<file path="src/rtl/audio_pkg.sv">
// Shared types and constants for the WM8731 audio path.
// FSM encoding, channel ids and default sample width.
package audio_pkg;

  localparam int DEF_DATA_WIDTH = 16;

  localparam logic CH_LEFT  = 1'b0;
  localparam logic CH_RIGHT = 1'b1;

  typedef enum logic [1:0] {
    ALIGN,
    DELAY,
    SHIFT,
    WAIT
  } rx_state_t;

endpackage

</file>
<file path="src/rtl/sync_edge_det.sv">
// Multi-flop synchroniser for an async level plus
// a one-clk pulse on its rising (or falling) edge.
module sync_edge_det
  import audio_pkg::*;
#(
  parameter int STAGES  = 2,
  parameter bit RISING  = 1'b1
) (
  input  logic clk,
  input  logic rst,
  input  logic d,
  output logic pulse
);

  logic [STAGES-1:0] chain;
  logic              prev;
  logic              q;

  assign q = chain[STAGES-1];

  // shift the async level in; remember last synced value
  always_ff @(posedge clk) begin
    if (rst) begin
      chain <= '0;
      prev  <= 1'b0;
    end else begin
      chain <= {chain[STAGES-2:0], d};
      prev  <= q;
    end
  end

  assign pulse = RISING ? (q & ~prev) : (~q & prev);

endmodule

</file>
<file path="src/rtl/audio_adc_i2s_rx.sv">
// WM8731 ADC I2S receiver: oversampled serial in,
// one {left,right} word per LRC frame on valid/ready out.
module audio_adc_i2s_rx
  import audio_pkg::*;
#(
  parameter int DATA_WIDTH  = DEF_DATA_WIDTH,
  parameter int SYNC_STAGES = 2
) (
  input  logic                    clk,
  input  logic                    rst,
  input  logic                    bclk,
  input  logic                    adclrc,
  input  logic                    adcdat,
  output logic                    out_valid,
  input  logic                    out_ready,
  output logic [2*DATA_WIDTH-1:0] out_data,
  output logic                    overflow,
  output logic                    frame_err
);

  localparam int CW = $clog2(DATA_WIDTH) + 1;
  localparam logic [CW-1:0] LAST = CW'(DATA_WIDTH - 1);
  localparam logic [CW-1:0] FULL = CW'(DATA_WIDTH);

  logic                   bit_tick;
  logic [SYNC_STAGES-1:0] lrc_sync;
  logic [SYNC_STAGES-1:0] dat_sync;
  logic                   lrc_s;
  logic                   dat_s;
  logic                   lrc_prev;
  logic                   lrc_edge;

  rx_state_t              state, state_n;
  logic [CW-1:0]          bit_cnt, bit_cnt_n;
  logic                   ch, ch_n;
  logic [DATA_WIDTH-1:0]  shreg, shreg_n;
  logic [DATA_WIDTH-1:0]  left_q, left_n;
  logic                   have_left, have_left_n;

  logic                   ch_done;
  logic [DATA_WIDTH-1:0]  ch_word;
  logic                   err;
  logic                   pair_fire;

  logic                   pair_v;
  logic [2*DATA_WIDTH-1:0] pair_q;

  sync_edge_det #(
    .STAGES (SYNC_STAGES),
    .RISING (1'b1)
  ) u_bclk (
    .clk   (clk),
    .rst   (rst),
    .d     (bclk),
    .pulse (bit_tick)
  );

  // lrc/dat chains match the bclk chain depth
  always_ff @(posedge clk) begin
    if (rst) begin
      lrc_sync <= '0;
      dat_sync <= '0;
    end else begin
      lrc_sync <= {lrc_sync[SYNC_STAGES-2:0], adclrc};
      dat_sync <= {dat_sync[SYNC_STAGES-2:0], adcdat};
    end
  end

  assign lrc_s    = lrc_sync[SYNC_STAGES-1];
  assign dat_s    = dat_sync[SYNC_STAGES-1];
  assign lrc_edge = lrc_s ^ lrc_prev;

  // next-state, shift and channel-store decisions
  always_comb begin
    state_n     = state;
    bit_cnt_n   = bit_cnt;
    ch_n        = ch;
    shreg_n     = shreg;
    left_n      = left_q;
    have_left_n = have_left;
    ch_done     = 1'b0;
    ch_word     = '0;
    err         = 1'b0;
    pair_fire   = 1'b0;
    if (bit_tick) begin
      unique case (state)
        ALIGN: begin
          if (lrc_edge && lrc_s == CH_LEFT) begin
            state_n     = DELAY;
            ch_n        = CH_LEFT;
            have_left_n = 1'b0;
          end
        end
        // the LRC-edge bit was the old LSB; this one is the MSB
        DELAY: begin
          if (lrc_edge) begin
            ch_n = lrc_s;
          end else begin
            shreg_n   = {{(DATA_WIDTH-1){1'b0}}, dat_s};
            bit_cnt_n = CW'(1);
            state_n   = SHIFT;
          end
        end
        SHIFT: begin
          if (lrc_edge) begin
            ch_done = 1'b1;
            ch_word = shreg << (FULL - bit_cnt);
            err     = 1'b1;
            ch_n    = lrc_s;
            state_n = DELAY;
          end else begin
            shreg_n   = {shreg[DATA_WIDTH-2:0], dat_s};
            bit_cnt_n = bit_cnt + CW'(1);
            if (bit_cnt == LAST) begin
              ch_done = 1'b1;
              ch_word = {shreg[DATA_WIDTH-2:0], dat_s};
              state_n = WAIT;
            end
          end
        end
        WAIT: begin
          if (lrc_edge) begin
            ch_n    = lrc_s;
            state_n = DELAY;
          end
        end
        default: state_n = ALIGN;
      endcase
    end
    if (ch_done) begin
      if (ch == CH_LEFT) begin
        left_n      = ch_word;
        have_left_n = 1'b1;
      end else if (have_left) begin
        pair_fire   = 1'b1;
        have_left_n = 1'b0;
      end
    end
  end

  // FSM and serial datapath registers
  always_ff @(posedge clk) begin
    if (rst) begin
      state     <= ALIGN;
      bit_cnt   <= '0;
      ch        <= CH_LEFT;
      shreg     <= '0;
      left_q    <= '0;
      have_left <= 1'b0;
      lrc_prev  <= 1'b0;
    end else begin
      state     <= state_n;
      bit_cnt   <= bit_cnt_n;
      ch        <= ch_n;
      shreg     <= shreg_n;
      left_q    <= left_n;
      have_left <= have_left_n;
      if (bit_tick) lrc_prev <= lrc_s;
    end
  end

  // stage the stereo word, then hand it to the output port
  always_ff @(posedge clk) begin
    if (rst) begin
      pair_v    <= 1'b0;
      pair_q    <= '0;
      out_valid <= 1'b0;
      out_data  <= '0;
      overflow  <= 1'b0;
      frame_err <= 1'b0;
    end else begin
      pair_v    <= pair_fire;
      frame_err <= err;
      overflow  <= 1'b0;
      if (pair_fire) pair_q <= {left_q, ch_word};
      if (pair_v) begin
        if (!out_valid || out_ready) begin
          out_data  <= pair_q;
          out_valid <= 1'b1;
        end else begin
          overflow  <= 1'b1;
        end
      end else if (out_valid && out_ready) begin
        out_valid <= 1'b0;
      end
    end
  end

endmodule
</file>
<file path="config.mk">
export PLATFORM = ihp-sg13g2
export DESIGN_NAME = audio_adc_i2s_rx
export DESIGN_NICKNAME = d
export VERILOG_FILES = /design/src/rtl/audio_pkg.sv /design/src/rtl/sync_edge_det.sv /design/src/rtl/audio_adc_i2s_rx.sv
export SDC_FILE = /design/constraint.sdc
export NUM_CORES = 1
export LEC_CHECK = 0
export ABC_AREA = 0
export CAP_MARGIN = 0
export CORE_ASPECT_RATIO = 1.25
export CORE_MARGIN = 30
export CORE_UTILIZATION = 62
export CTS_CLUSTER_DIAMETER = 30
export DETAILED_ROUTE_END_ITERATION = 10
export DONT_BUFFER_PORTS = 1
export PLACE_DENSITY = 0.78
export SKIP_LAST_GASP = 1
export SLEW_MARGIN = 0
export SYNTH_ARGS = -nofsm -noshare
export SYNTH_HDL_FRONTEND = slang
export SYNTH_SLANG_ARGS = --single-unit
</file>
<file path="constraint.sdc">
create_clock -name clk -period 1.55 [get_ports clk]
set_input_delay 0.31 -clock clk [delete_from_list [all_inputs] [get_ports clk]]
set_output_delay 0.31 -clock clk [all_outputs]
set_load 0.005 [all_outputs]
</file>
<file path="ihp-sg13g2_excerpts/config.mk">
# Some lines of ihp-sg13g2/config.mk
# A value set with ?= is a default, which the design's own settings replace.
export DONT_USE_CELLS += \
sg13g2_lgcp_1 \
sg13g2_sighold \
sg13g2_slgcp_1 \
sg13g2_dfrbp_2
export MIN_ROUTING_LAYER    ?= Metal2
export MAX_ROUTING_LAYER    ?= Metal5
</file>
<file path="ihp-sg13g2_excerpts/tech.lef">
# Some lines of ihp-sg13g2/lef/sg13g2_tech.lef
LAYER Metal2
  TYPE ROUTING ;
  DIRECTION VERTICAL ;
  PITCH 0.48 ;
  WIDTH 0.20 ;
END Metal2
LAYER Metal3
  TYPE ROUTING ;
  DIRECTION HORIZONTAL ;
  PITCH 0.42 ;
  WIDTH 0.20 ;
END Metal3
LAYER Metal4
  TYPE ROUTING ;
  DIRECTION VERTICAL ;
  PITCH 0.48 ;
  WIDTH 0.20 ;
END Metal4
LAYER Metal5
  TYPE ROUTING ;
  DIRECTION HORIZONTAL ;
  PITCH 0.42 ;
  WIDTH 0.20 ;
END Metal5
# Some lines of ihp-sg13g2/lef/sg13g2_stdcell.lef
SITE CoreSite
  CLASS CORE ;
  SIZE 0.48 BY 3.78 ;
END CoreSite
</file>
<file path="ihp-sg13g2_excerpts/setRC.tcl">
# Some lines of ihp-sg13g2/setRC.tcl
# kohm/um and pF/um, for estimates until the routed wires are extracted.
set_layer_rc -layer Metal2 -resistance 2.53519E-03 -capacitance 1.69121E-04
set_layer_rc -layer Metal3 -resistance 1.54329E-03 -capacitance 1.82832E-04
set_layer_rc -layer Metal4 -resistance 6.31424E-04 -capacitance 1.66454E-04
set_layer_rc -layer Metal5 -resistance 6.84051E-04 -capacitance 8.57431E-05
set_wire_rc -signal -resistance 2.07259E-03 -capacitance 1.73072E-04
set_wire_rc -clock -resistance 2.48603E-03 -capacitance 1.44812E-04
</file>
<file path="ihp-sg13g2_excerpts/cells.lib">
/* Parts of the Liberty data used for synthesis and timing (excerpt, values as in the source).
   Cells: for some kinds of gate, the type with the most instances after synthesis (run 1). It also
   covers part of the worst setup path after layout (run 1). Some of that path's arcs have their
   delay table, with only the index points near the path's slews and loads. Everything else is left
   out. */
/* ihp-sg13g2/lib/sg13g2_stdcell_typ_1p20V_25C.lib */
library (sg13g2_stdcell_typ_1p20V_25C) {
  delay_model : table_lookup;
  capacitive_load_unit (1,pf);
  leakage_power_unit : "1pW";
  time_unit : "1ns";
  voltage_unit : "1V";
  input_threshold_pct_fall : 50;
  input_threshold_pct_rise : 50;
  nom_temperature : 25;
  nom_voltage : 1.2;
  output_threshold_pct_fall : 50;
  output_threshold_pct_rise : 50;
  slew_lower_threshold_pct_fall : 20;
  slew_lower_threshold_pct_rise : 20;
  slew_upper_threshold_pct_fall : 80;
  slew_upper_threshold_pct_rise : 80;
  operating_conditions (sg13g2_stdcell_typ_1p20V_25C) {
    process : 1;
    temperature : 25;
    voltage : 1.2;
  }
  lu_table_template (TIMING_DELAY_7x7ds1) {
    variable_1 : input_net_transition;
    variable_2 : total_output_net_capacitance;
  }
  cell (sg13g2_a21oi_1) {
    area : 9.072;
    cell_leakage_power : 114.477;
    pin (Y) {
      direction : "output";
      function : "!((A1*A2)+B1)";
      max_capacitance : 0.3;
    }
    pin (A1) {
      direction : "input";
      capacitance : 0.00301392;
    }
    pin (A2) {
      direction : "input";
      capacitance : 0.00304949;
    }
    pin (B1) {
      direction : "input";
      capacitance : 0.00287829;
    }
  }
  cell (sg13g2_buf_2) {
    area : 9.072;
    pin (X) {
      direction : "output";
      function : "A";
      max_capacitance : 0.6;
      timing () {
        related_pin : "A";
        timing_sense : positive_unate;
        timing_type : combinational;
        cell_rise (TIMING_DELAY_7x7ds1) {
          index_1 ("0.0186, 0.0966, 0.174, 0.3294");
          index_2 ("0.001, 0.0468");
          values ( \
            "0.0560683, 0.126202", \
            "0.0935084, 0.164723", \
            "0.117733, 0.190429", \
            "0.152792, 0.229717" \
          );
        }
      }
    }
    pin (A) {
      direction : "input";
      capacitance : 0.00261926;
    }
  }
  cell (sg13g2_dfrbpq_1) {
    area : 48.9888;
    cell_leakage_power : 510.516;
    pin (Q) {
      direction : "output";
      function : "IQ";
      max_capacitance : 0.3;
      timing () {
        related_pin : "CLK";
        timing_sense : non_unate;
        timing_type : rising_edge;
        cell_rise (TIMING_DELAY_7x7ds1) {
          index_1 ("0.0186, 0.0966");
          index_2 ("0.0234, 0.039");
          values ( \
            "0.221556, 0.264872", \
            "0.259702, 0.303134" \
          );
        }
      }
    }
    pin (CLK) {
      direction : "input";
      capacitance : 0.00276968;
    }
    pin (D) {
      direction : "input";
      capacitance : 0.00141962;
    }
    pin (RESET_B) {
      direction : "input";
      capacitance : 0.00508666;
    }
    ff (IQ,IQN) {
      clear : "RESET_B'";
      clocked_on : "CLK";
      next_state : "D";
    }
  }
  cell (sg13g2_nand2_1) {
    area : 7.2576;
    cell_leakage_power : 81.2456;
    pin (Y) {
      direction : "output";
      function : "!(A*B)";
      max_capacitance : 0.3;
    }
    pin (A) {
      direction : "input";
      capacitance : 0.00288593;
    }
    pin (B) {
      direction : "input";
      capacitance : 0.00297812;
    }
  }
  cell (sg13g2_nand3_1) {
    area : 9.072;
    pin (Y) {
      direction : "output";
      function : "!(A*B*C)";
      max_capacitance : 0.3;
      timing () {
        related_pin : "C";
        timing_sense : negative_unate;
        timing_type : combinational;
        cell_fall (TIMING_DELAY_7x7ds1) {
          index_1 ("0.0186, 0.0966, 0.174");
          index_2 ("0.001, 0.0234");
          values ( \
            "0.0571511, 0.192513", \
            "0.0828929, 0.223763", \
            "0.099889, 0.250183" \
          );
        }
      }
    }
    pin (A) {
      direction : "input";
      capacitance : 0.00287977;
    }
    pin (B) {
      direction : "input";
      capacitance : 0.00300949;
    }
    pin (C) {
      direction : "input";
      capacitance : 0.00297917;
    }
  }
  cell (sg13g2_xnor2_1) {
    area : 14.5152;
    pin (Y) {
      direction : "output";
      function : "!(A^B)";
      max_capacitance : 0.3;
      timing () {
        related_pin : "B";
        timing_sense : non_unate;
        timing_type : combinational;
        cell_rise (TIMING_DELAY_7x7ds1) {
          index_1 ("0.0186, 0.0966, 0.174, 0.3294");
          index_2 ("0.001, 0.0234, 0.039");
          values ( \
            "0.04714, 0.18021, 0.270233", \
            "0.0754391, 0.216223, 0.306536", \
            "0.0931871, 0.250497, 0.341779", \
            "0.117208, 0.310498, 0.410206" \
          );
        }
      }
    }
    pin (A) {
      direction : "input";
      capacitance : 0.00562179;
    }
    pin (B) {
      direction : "input";
      capacitance : 0.00508831;
    }
  }
}
</file>
=== Word level (Yosys, flattened, before mapping) ===
Cells that the tools add are included.
Widths: inputs -> output; s select.

* Add/sub/neg operators: 2
* Eq/ne operators: 11
* Shift-type cells: 1
* Muxes and demuxes: 37
* Bitwise logic cells: 8
* Reduce and logical (&&, ||, !) cells: 16

{| class="wikitable"
|+ Operators by type and width
! operator !! count
|-
| $mux 16 || 6
|-
| $pmux 16 s2 || 1
|-
| $mux 1 || 20
|-
| $shl 16x5->16 || 1
|-
| $mux 2 || 5
|-
| $mux 5 || 2
|-
| $pmux 5 s2 || 1
|-
| $ne 2x2->1 const B || 4
|-
| $pmux 2 s4 || 1
|-
| $not 1->1 || 6
|-
| $reduce_and 2->1 || 3
|-
| $reduce_or 3->1 || 2
|-
| $add 5x1->5 const B || 1
|-
| $eq 5x4->1 const B || 1
|-
| $reduce_and 5->1 || 1
|-
| $sub 5x5->5 const A || 1
|-
| $eq 2x2->1 const B || 2
|-
| $ne 2x1->1 const B || 2
|-
| $reduce_and 4->1 || 1
|-
| $reduce_bool 2->1 || 2
|-
| $ne 3x3->1 const B || 1
|-
| $reduce_and 3->1 || 1
|-
| $eq 2x1->1 const B || 1
|-
| $logic_and 1x1->1 || 2
|-
| 7 further kinds || 7
|}

* Flip-flop bits (word level): 117
* Bits of input ports: 6
* Output and inout port bits: 35
* Logic and storage cells: 92

=== Longest topological paths before layout ===
Gate-level depths: netlist (run 1).

* Word-level depth: 8
* Depth in mapped cells: 10
* Depth with buffers taken out: 6

=== Hierarchy ===
Synthesis (run 1) repeated with hierarchy kept, for this count alone.

* Cells, all modules: 663
* Area, all modules: 10991.1 um^2

{| class="wikitable"
|+ By module, submodules not included
! module !! instances !! cells each !! area each (um^2)
|-
| audio_adc_i2s_rx || 1 || 655 || 10793.3
|-
| sync_edge_det || 1 || 8 || 197.8
|}

=== Worst setup path after synthesis (run 1) ===
No wires, ideal clock.

* Kind: register to register
* Start point: reg bit_cnt[0]
* End point: reg pair_q[11]
* Library setup time: 127 ps
* Arrival: 1157 ps
* Required time: 1423 ps
* Slack: 266 ps
* Stages on the path, launching flop included: 7
* Path buffers: 1
* Period minus slack after synthesis: 1284 ps
* Cell sequence: dfrbpq_1 buf_16 nor3_2 xnor2_1 mux2_1 a221oi_1 a21oi_1

* Longest elaborated chain between the ends: 6
* Elaborated cells on any way between the ends: 12
* Those cells by class: add/sub (1); eq/ne (1); shift (1); mux (9)

{| class="wikitable"
|+ Ends and longest elaborated chain
! element !! RTL line !! source
|-
| from (decl) || audio_adc_i2s_rx.sv:34 || <nowiki>logic [CW-1:0] bit_cnt, bit_cnt_n;</nowiki>
|-
| from (signal assigned) || audio_adc_i2s_rx.sv:153 || <nowiki>bit_cnt <= bit_cnt_n;</nowiki>
|-
| branches (longest 6 deep; another with $sub 5x5->5) || n/a ||
|-
| to (signal assigned) || audio_adc_i2s_rx.sv:175 || <nowiki>if (pair_fire) pair_q <= {left_q, ch_word};</nowiki>
|-
| to (decl) || audio_adc_i2s_rx.sv:46 || <nowiki>logic [2*DATA_WIDTH-1:0] pair_q;</nowiki>
|}

Several ways; the timed one is not identified.
A chain may end at the register's enable or synchronous reset.

=== Final worst setup path (run 1) ===
* Start point: reg lrc_prev
* End point: reg pair_q[8]

* Longest elaborated chain between the ends: 5
* Elaborated cells on any way between the ends: 8
* Those cells by class: mux (7); bitwise (1)

{| class="wikitable"
|+ Ends and longest elaborated chain
! element !! RTL line !! source
|-
| from (decl) || audio_adc_i2s_rx.sv:30 || <nowiki>logic lrc_prev;</nowiki>
|-
| from (signal assigned) || audio_adc_i2s_rx.sv:158 || <nowiki>if (bit_tick) lrc_prev <= lrc_s;</nowiki>
|-
| $xor 1x1->1 (*) || audio_adc_i2s_rx.sv:71 || <nowiki>assign lrc_edge = lrc_s ^ lrc_prev;</nowiki>
|-
| $mux 1 || audio_adc_i2s_rx.sv:105 || <nowiki>if (lrc_edge) begin</nowiki>
|-
| $mux 1 || audio_adc_i2s_rx.sv:86 || <nowiki>unique case (state)</nowiki>
|-
| $mux 1 || audio_adc_i2s_rx.sv:85 || <nowiki>if (bit_tick) begin</nowiki>
|-
| $mux 1 || audio_adc_i2s_rx.sv:130 || <nowiki>if (ch_done) begin</nowiki>
|}

Every way passes the cells marked *; elsewhere a longest branch is shown, timed or not.

=== The excerpt's cells in the synthesized netlist (run 1) ===
{| class="wikitable"
|+ Instances and area
! cell type !! count !! area of all instances (um^2)
|-
| nand2_1 || 135 || 979.8
|-
| dfrbpq_1 || 117 || 5731.7
|-
| a21oi_1 || 83 || 753.0
|-
| nand3_1 || 27 || 244.9
|-
| buf_2 || 18 || 163.3
|-
| xnor2_1 || 2 || 29.0
|-
| types not in the excerpt (30) || 293 || 3189.2
|-
| all cells || 675 || 11090.9
|}

=== Cell delays on the worst setup path of the routed design (run 1) ===
Loads are pin plus wire capacitance. Wire resistance can move a delay away from a plain table lookup.

* Kind: register to register
* Clock arrival at the launching flip-flop: 0.3608 ns

{| class="wikitable"
|+ Arcs
! cell type !! pins !! edges !! input wire delay (ns) !! slew at the input (ns) !! fanout !! load capacitance (pF) !! cell delay (ns)
|-
| dfrbpq_1 || CLK -> Q || rise -> rise || 0.0000 || 0.0223 || 7 || 0.0357 || 0.2574
|-
| xnor2_1 || B -> Y || rise -> rise || 0.0004 || 0.1501 || 5 || 0.0224 || 0.2326
|-
| buf_1 || A -> X || rise -> rise || 0.0004 || 0.2194 || 6 || 0.0288 || 0.1950
|-
| buf_2 || A -> X || rise -> rise || 0.0004 || 0.1244 || 8 || 0.0388 || 0.1612
|-
| nand3_1 || C -> Y || rise -> fall || 0.0001 || 0.0894 || 1 || 0.0072 || 0.1192
|-
| o21ai_1 || B1 -> Y || fall -> rise || 0.0001 || 0.0987 || 1 || 0.0066 || 0.0750
|-
| a22oi_1 || A2 -> Y || rise -> fall || 0.0001 || 0.1058 || 2 || 0.0153 || 0.1469
|-
| o21ai_1 || A2 -> Y || fall -> rise || 0.0003 || 0.1408 || 1 || 0.0042 || 0.1241
|}

* Arrival: 1.6740 ns
* Required time: 1.7754 ns
* Slack: 0.1014 ns

==> out/qor.yml, run 1 <==
power:
  swShare: 0.149
  p_switching_mw: 1.26
  peakVddDrop_v: 0.00992
  leakage_nw: 356
  pwr-share-comb: 0.009
  p_per_area_mw_per_mm2: 627
  pwr-share-clk: 0.506
  p_total_mw: 8.45
  pwr-share-seq: 0.486
  internal_power_mw: 7.19
detailed_routing:
  metal4_length_mm: 1.44
  drt_wl_total_mm: 21.0
  postRouteAntennaNets: 0
  vias: 5227
  first_pass_iters: 5
  viasPerCell: 6.11
  wire_per_inst_um: 24.6
  metal2Wirelength_mm: 11.9
  drt-initial-drc-count: 361
  metal3_wirelength_mm: 7.60
  drc: 0
grt:
  grt_overflow: 0
  grt_pass1_wl_mm: 33.0
  grt_max_degree: 93
  antenna_found_initial: 0
  groute.usage.overall: 0.0757
  first_global_vias: 5086
worst_setup_path:
  crit_fanout: 8
  slowest_stage: "dfrbpq_1"
  cp.required_ps: 1780
  crit_top_cell: "o21ai_1"
  path_class: "reg -> reg"
  cp_slowest_stage_delay_ps: 260
  crit_path_end_kind: "register"
  arrival_ps: 1670
  start_kind: "register"
  crit_chain: "xnor2_1, buf_1, buf_2, nand3_1, o21ai_1, a22oi_1, o21ai_1"
sta:
  maxSlewHeadroom: 0.899
  slew_viol_final: 0
  min_period_ps: 1450
  worst_pin_slew_ps: 254
  worst_slack_ps: 101
  finalCritPeriodShare: 0.935
  fin_hold_ws_ps: 9.93
  timing.fmax_ghz: 0.690
  final.setup_skew_ps: 6.58
  drv_fanout: 1
  setup_viol: 0
  final-hold-violation-count: 0
  fin_tns_setup_ps: 0
yosys:
  synth.area.mux_share: 0.0589
  yosys_warnings: 1
  ys_seq_elements: 117
  synth_xor_area_frac: 0.00654
  synthDistinctLibCells: 36
  synth_top_cell_area_share: 0.517
  avgSynthCellArea_um2: 16.4
  syn-cell-area_mm2: 0.0111
  synth_comb_area_leader: "simple AND/OR/NAND/NOR gates"
  yosys.area_share.simple: 0.219
  synth_area_leaders: "dfrbpq_1, nand2_1, a21oi_1, o21ai_1, mux4_1"
  yosys.area.top_type: "dfrbpq_1"
  synth-compound-area-share: 0.132
  syn_inst: 675
  seq_area_frac_synth: 0.517
clocking:
  cts_tree: "done"
  cts-root-buf: "buf_8"
  cts_buffers: 49
  cts_resized: 0
  clkLatencyLatePin_ps: 370
  cts_setup_buffers: 0
  cts.sinks: 117
  cts_max_level: 5
  clk_pin_slew_ps: 20
  ctsHoldBuffers: 0
  clock_path_buffers: 3
cells_and_area:
  area_growth_pct: 21.4
  final_nets: 852
  layoutNonFillerInstCount: 855
  diodes: 0
  nFillCells: 681
  final_common_cell: "nand2_1"
  most-common-layout-cells: "nand2_1, dfrbpq_1, tiehi"
  drive_above_1_share: 0.0865
  design_area_mm2: 0.0135
  finish.utilization: 0.768
floorplanning:
  start_util: 0.632
  coreArea_mm2: 0.0175
  io_pins: 41
  fp.dieH_um: 210
  tapCellCount: 0
  rows: 39
  die_area_mm2: 0.0376
  fp.dieW_um: 180
placed_design:
  dp_cells: 790
  dp_hpwl_mm: 15.0
  gp_congestion: 0.541
  pre_cts_ws_ps: 107
  placed_area_mm2: 0.0119
  portBuffers: 0
outcome:
  status: "finished, violations left"
  violations: "fanout limit"
min_path:
  worstHoldPathType: "in -> reg"
job:
  cap_violations: 0
per-layer routing:
| layer | GRT usage | share of wire | vias up |
|---|---|---|---|
| Metal5 | 0 | 0.0020 | - |
| Metal4 | 0.00487 | 0.068 | 4 |
| Metal1 | - | - | 2629 |
| Metal2 | 0.211 | 0.57 | 2378 |
| Metal3 | 0.0978 | 0.36 | 216 |
cells by family after synthesis:
family,count (synthesis)
compound gates,154
mux,25
xor+xnor,5
buf+inv,79
simple gates,294
other cells,1
flops,117
critical path, delay by kind of cell, from the launching register on:
kind / cells / cell delay, ps
AOI/OAI and AO/OA: 3 / 340
DFF: 1 / 260
xor gates and xnor gates: 1 / 230
and+or+nand+nor: 1 / 120
buffers and inverters: 2 / 360
layout make-up:
class | count | area, um2 | area share
Sequential cell | 117 | 5730 | 0.426
Clock inverter | 11 | 59.9 | 0.00445
Timing Repair Buffer | 77 | 671 | 0.0498
Tie cell | 117 | 849 | 0.0630
Clock buffer | 49 | 1500 | 0.112
Multi-Input combinational cell | 478 | 4620 | 0.343
Inverter | 6 | 32.7 | 0.00242
power groups by stage:
stage / combinational, mW / clock (mW) / sequential, mW
2_1_floorplan: 0.0706 / 0 / 4.13
3_3_place_gp: 0.0598 / 0 / 4.13
3_5_place_dp: 0.0610 / 0 / 4.13
4_1_cts: 0.0615 / 4.31 / 4.10
5_1_grt: 0.0815 / 4.47 / 4.10
6_report: 0.0719 / 4.27 / 4.10
synthesized netlist by cell type, drive strengths merged:
cell,n
xnor2,2
a221oi,3
and2,18
mux4,10
nor4,1
nand3,27
nor2,49
dfrbpq,117
nor2b,15
and3,4
nand3b,1
inv,6
or3,3
tiehi,1
nand2b,7
buf,73
mux2,15
nor3,21
and4,3
o21ai,47
nand2,136
a22oi,14
or2,5
nand4,4
a21oi,84
xor2,3
a21o,6
state kept, by name (all words and copies together) (netlist names), 2 cells and up:
signal,count
lrc_sync,2
out_data,32
pair_q,32
state,2
bit_cnt,5
dat_sync,2
shreg,16
left_q,16
u_bclk.chain,2
final timing paths:
path                           from                     end  slack [ps]  cells past startpoint
max           lrc_prev$_SDFFE_PP0P_  pair_q[8]$_SDFFE_PP0P_         100                      7
min                             rst  shreg[11]$_SDFFE_PP0P_          10                      1
min reg2reg  dat_sync[0]$_SDFF_PP0_  dat_sync[1]$_SDFF_PP0_         260                      1
max reg2reg   lrc_prev$_SDFFE_PP0P_  pair_q[8]$_SDFFE_PP0P_         100                      7
Power figures use the tool's default switching activity.
==> inputs of run 2 (changes only) <==
- CORE_UTILIZATION: 62 -> 45
- PLACE_DENSITY: 0.78 -> 0.59
==> run 2 against run 1 <==
Net effect:
- the run still ends with fanout limit unresolved
- first-iteration DRC count is 37% lower
- worst setup slack better by 19 ps
- sequential cell count stayed put
- cell count is 0.35% lower
- worst hold slack better by 0.88 ps
==> out/qor.yml, run 2 (same netlist as run 1, synthesis figures left out) <==
outcome:
  status: "finished, violations left"
  violations: "fanout limit"
worst_setup_path:
  cp_slowest_stage_delay_ps: 230
  critPathTopFamily: "simple AND/OR/NAND/NOR gates"
  start_kind: "register"
  path_class: "reg -> reg"
  cp_num_buf_inv: 3
  crit_path_end_kind: "register"
  r2r-start: "bit_cnt[0]$_SDFFE_PP0P_"
  arrival_ps: 1670
  reg2reg_slack_ps: 120
  cp_num_cells: 9
  r2r-end: "left_q[10]$_SDFFE_PP0P_"
  endpoint: "left_q[10]$_SDFFE_PP0P_"
  r2r_cells: 9
  crit_start: "bit_cnt[0]$_SDFFE_PP0P_"
  slowest_stage: "dfrbpq_1"
  crit_chain: "buf_2, and3_2, buf_2, and3_1, buf_2, a22oi_1, o21ai_1, nor2_1, nor2_1"
  crit_top_cell: "buf_2"
  cp.required_ps: 1790
  crit_fanout: 8
power:
  peakVddDrop_v: 0.00567
  swShare: 0.149
  p_switching_mw: 1.26
  pwr-share-seq: 0.486
  pwr-share-clk: 0.506
  leakage_nw: 751
  pwr-share-comb: 0.008
  p_per_area_mw_per_mm2: 629
  internal_power_mw: 7.19
detailed_routing:
  drt_wl_total_mm: 20.3
  metal2Wirelength_mm: 11.7
  first_pass_iters: 4
  wire_per_inst_um: 23.8
  viasPerCell: 5.82
  metal4_length_um: 770
  drt-initial-drc-count: 228
  vias: 4956
  drc: 0
  metal3_wirelength_mm: 7.84
  postRouteAntennaNets: 0
floorplanning:
  tapCellCount: 0
  io_pins: 41
  coreArea_mm2: 0.0244
  rows: 46
  start_util: 0.455
  die_area_mm2: 0.0472
  fp.dieH_um: 236
  fp.dieW_um: 200
sta:
  maxSlewHeadroom: 0.876
  min_period_ps: 1430
  worst_slack_ps: 121
  rsz0062_at_grt: "no"
  slew_viol_final: 0
  worst_pin_slew_ps: 312
  finalCritPeriodShare: 0.922
  fin_hold_ws_ps: 10.8
  final.setup_skew_ps: 7.50
  setup_viol: 0
  drv_fanout: 1
  final-hold-violation-count: 0
  timing.fmax_ghz: 0.700
  fin_tns_setup_ps: 0
cells_and_area:
  drive_above_1_share: 0.0880
  most-common-layout-cells: "nand2_1, tiehi, dfrbpq_1"
  final_nets: 849
  final_common_cell: "nand2_1"
  top_regs: "out_data: 32 flops, pair_q: 32 flops"
  area_growth_pct: 21.0
  diodes: 0
  design_area_mm2: 0.0134
clocking:
  ctsHoldBuffers: 0
  clock_path_buffers: 3
  cts_buffers: 49
  cts-root-buf: "buf_8"
  clkLatencyLatePin_ps: 370
  cts_setup_buffers: 0
  cts.sinks: 117
  cts_max_level: 5
  cts_tree: "done"
  clk_pin_slew_ps: 20
min_path:
  min_path_cells: 1
  worstHoldPathType: "in -> reg"
grt:
  grt_pass1_wl_mm: 32.1
  grt_max_degree: 93
  first_global_vias: 4927
  antenna_found_initial: 0
  groute.usage.overall: 0.0589
  grt_overflow: 0
job:
  cap_violations: 0
placed_design:
  dp_hpwl_mm: 15.2
  gp_congestion: 0.489
  pre_cts_ws_ps: 30.9
  portBuffers: 0
  placed_area_mm2: 0.0118
==> run 2: cell count changes in the layout (fill, tap and decap cells not counted), sizes merged <==
cell  delta
buf      -3
==> run 2: layout make-up <==
cell class,count,area [um2]
Inverter,6,32.7
Fill cell,1366,10900
Multi-Input combinational cell,478,4620
Timing Repair Buffer,74,621
Clock buffer,49,1500
Clock inverter,11,59.9
Sequential cell,117,5730
Tie cell,117,849
==> run 2: per-stage QoR <==
| step | std cells | utilization | power [mW] |
|---|---|---|---|
| floorplan | 791 | - | 4.20 |
| global placement | 792 | 0.486 | 4.20 |
| detailed placement | 792 | 0.486 | 4.20 |
| CTS | 852 | 0.550 | 8.49 |
| global route | 852 | 0.551 | 8.67 |
| finish | 852 | 0.551 | 8.45 |
==> run 2: worst reg2reg max path, delay by kind of cell, from the launching register on <==
family                 cells  stage delay [ps]
and+or+nand+nor            4              460
buffers and inverters      3              390
DFF                        1              230
AOI/OAI and AO/OA          2              230
==> run 2: power by group through the flow <==
stage | Combinational [mW] | Clock (mW) | Sequential [mW]
after global routing | 0.0778 | 4.49 | 4.10
after detailed placement | 0.0609 | 0 | 4.14
after CTS | 0.0612 | 4.33 | 4.10
after floorplan | 0.0706 | 0 | 4.13
final | 0.0661 | 4.28 | 4.10
after global placement | 0.0608 | 0 | 4.13
==> run 2: repair_timing <==
action	in CTS	in global routing
hold endpoints to repair	0	0
setup endpoints to repair	0	13
resized for setup	0	4
==> run 2: how the worst min path moves through the flow <==
stage,start,end,slack (ps)
2_1_floorplan,dat_sync[0]$_SDFF_PP0_,dat_sync[1]$_SDFF_PP0_,250
3_3_place_gp,lrc_sync[0]$_SDFF_PP0_,lrc_sync[1]$_SDFF_PP0_,250
3_5_place_dp,lrc_sync[0]$_SDFF_PP0_,lrc_sync[1]$_SDFF_PP0_,250
4_1_cts,bclk,u_bclk.chain[0]$_SDFF_PP0_,20
5_1_grt,bclk,u_bclk.chain[0]$_SDFF_PP0_,1
6_report,rst,out_data[14]$_SDFFE_PP0P_,10
==> run 2: routing by layer <==
metal / global-route usage / vias to the layer above / part of all wire
Metal1: - / 2620 / -
Metal2: 0.164 / 2217 / 0.58
Metal3: 0.0796 / 119 / 0.39
Metal4: 0.00122 / 0 / 0.038
Metal5: 0 / - / 0
==> inputs of run 3 (changes only) <==
- HOLD_SLACK_MARGIN: not set -> 0.1
==> run 3 against run 2 <==
Net effect:
- the flow still finishes with violations (fanout limit)
- clock power is essentially flat
- global-route usage grew 0.21 points
- non-clock buffer count grew 33
- clock skew shrank 1.3 ps
==> out/qor.yml, run 3 (same netlist as run 1, synthesis figures left out) <==
outcome:
  status: "finished, violations left"
  violations: "fanout limit"
worst_setup_path:
  critPathTopFamily: "simple AND/OR/NAND/NOR gates"
  crit_fanout: 8
  r2r-start: "bit_cnt[0]$_SDFFE_PP0P_"
  arrival_ps: 1680
  crit_chain: "buf_2, and3_2, buf_2, and3_1, buf_2, a22oi_1, o21ai_1, nor2_1, nor2_1"
  cp_num_cells: 9
  crit_top_cell: "buf_2"
  endpoint: "left_q[10]$_SDFFE_PP0P_"
  cp.required_ps: 1790
  path_class: "reg -> reg"
  slowest_stage: "dfrbpq_1"
  r2r-end: "left_q[10]$_SDFFE_PP0P_"
  r2r_cells: 9
  crit_start: "bit_cnt[0]$_SDFFE_PP0P_"
  reg2reg_slack_ps: 110
  crit_path_end_kind: "register"
  cp_slowest_stage_delay_ps: 230
  start_kind: "register"
  cp_num_buf_inv: 3
clocking:
  clkLatencyLatePin_ps: 370
  cts-root-buf: "buf_8"
  clock_path_buffers: 3
  clk_pin_slew_ps: 30
  cts_setup_buffers: 0
  cts_buffers: 49
  cts_max_level: 5
  cts_tree: "done"
  cts.sinks: 117
sta:
  worst_pin_slew_ps: 317
  final-hold-violation-count: 0
  drv_fanout: 1
  final.setup_skew_ps: 6.19
  maxSlewHeadroom: 0.874
  min_period_ps: 1440
  fin_tns_setup_ps: 0
  timing.fmax_ghz: 0.696
  finalCritPeriodShare: 0.927
  rsz0062_at_grt: "no"
  slew_viol_final: 0
  setup_viol: 0
floorplanning:
  tapCellCount: 0
  die_area_mm2: 0.0472
  rows: 46
  coreArea_mm2: 0.0244
  start_util: 0.455
  fp.dieW_um: 200
  fp.dieH_um: 236
  io_pins: 41
grt:
  grt_max_degree: 65
  first_global_vias: 5070
  groute.usage.overall: 0.0609
  grt_pass1_wl_mm: 33.2
  antenna_found_initial: 0
  grt_overflow: 0
job:
  cap_violations: 0
cells_and_area:
  most-common-layout-cells: "nand2_1, tiehi, dfrbpq_1"
  final_common_cell: "nand2_1"
  final_nets: 882
  area_growth_pct: 24.9
  drive_above_1_share: 0.0859
  diodes: 0
  layoutNonFillerInstCount: 885
  nFillCells: 1343
  top_regs: "out_data: 32 flops, pair_q: 32 flops"
power:
  leakage_nw: 732
  peakVddDrop_v: 0.00567
  p_per_area_mw_per_mm2: 613
detailed_routing:
  vias: 5146
  drt-initial-drc-count: 248
  metal2Wirelength_mm: 12.4
  wire_per_inst_um: 24.3
  postRouteAntennaNets: 0
  viasPerCell: 5.81
  metal3_wirelength_mm: 8.35
  drc: 0
  maxUsedRoutingLayer: "Metal4"
  drt_wl_total_mm: 21.5
  first_pass_iters: 4
  metal4_length_um: 785
placed_design:
  portBuffers: 0
  dp_cells: 792
  gp_congestion: 0.489
  dp_hpwl_mm: 15.2
min_path:
  worstHoldPathType: "in -> reg"
## run 3: cell types whose count changed in the layout (fill, tap and decap cells not counted)
cell | before | now
buf_2 | 11 | 12
buf_1 | 58 | 69
dlygate4sd3_1 | 0 | 21
## run 3: per-stage QoR
stage | total power [mW] | cell area (um2) | util | setup slack [ps] | hold WS, ps
after floorplan | 4.20 | 11900 | - | 266 | 246
after global placement | 4.20 | 11800 | 0.486 | 60.6 | 249
after detailed placement | 4.20 | 11800 | 0.486 | 30.9 | 248
after CTS | 8.52 | 13800 | 0.564 | 12.0 | 100
after global routing | 8.71 | 13900 | 0.568 | 9.29 | 105
final | 8.50 | 13900 | 0.568 | 113 | 120
## run 3: how the worst min path moves through the flow
stage                                      start                     end  slack [ps]  cells after the start
after global routing                   out_ready     overflow$_SDFF_PP0_         110                      2
after CTS                              out_ready     overflow$_SDFF_PP0_         100                      2
after detailed placement  lrc_sync[0]$_SDFF_PP0_  lrc_sync[1]$_SDFF_PP0_         250                      1
after global placement    lrc_sync[0]$_SDFF_PP0_  lrc_sync[1]$_SDFF_PP0_         250                      1
final                                  out_ready     overflow$_SDFF_PP0_         120                      2
after floorplan           dat_sync[0]$_SDFF_PP0_  dat_sync[1]$_SDFF_PP0_         250                      1
## run 3: power by group
part	switching [mW]	internal [mW]
Sequential	0.00283	4.10
Clock	1.22	3.07
Combinational	0.0767	0.0273
## run 3: per-layer routing
layer | vias up | global-route usage
Metal1 | 2688 | -
Metal2 | 2316 | 0.168
Metal3 | 142 | 0.0837
Metal4 | 0 | 0.00122
Metal5 | - | 0
## run 3: cell type report
| type | instances | area [um2] | share of cell area |
|---|---|---|---|
| multi-input combinational | 478 | 4620 | 0.334 |
| clock buffer | 49 | 1500 | 0.109 |
| inverter | 6 | 32.7 | 0.00236 |
| clock inverter | 11 | 59.9 | 0.00432 |
| timing repair buffer | 107 | 1050 | 0.0760 |
| tie | 117 | 849 | 0.0613 |
| sequential | 117 | 5730 | 0.414 |
## run 3: what timing repair did
action,in CTS,in global routing
setup endpoints to repair,0,19
endpoints found under the hold margin,80,0
resized for setup,0,5
hold buffers,21,0
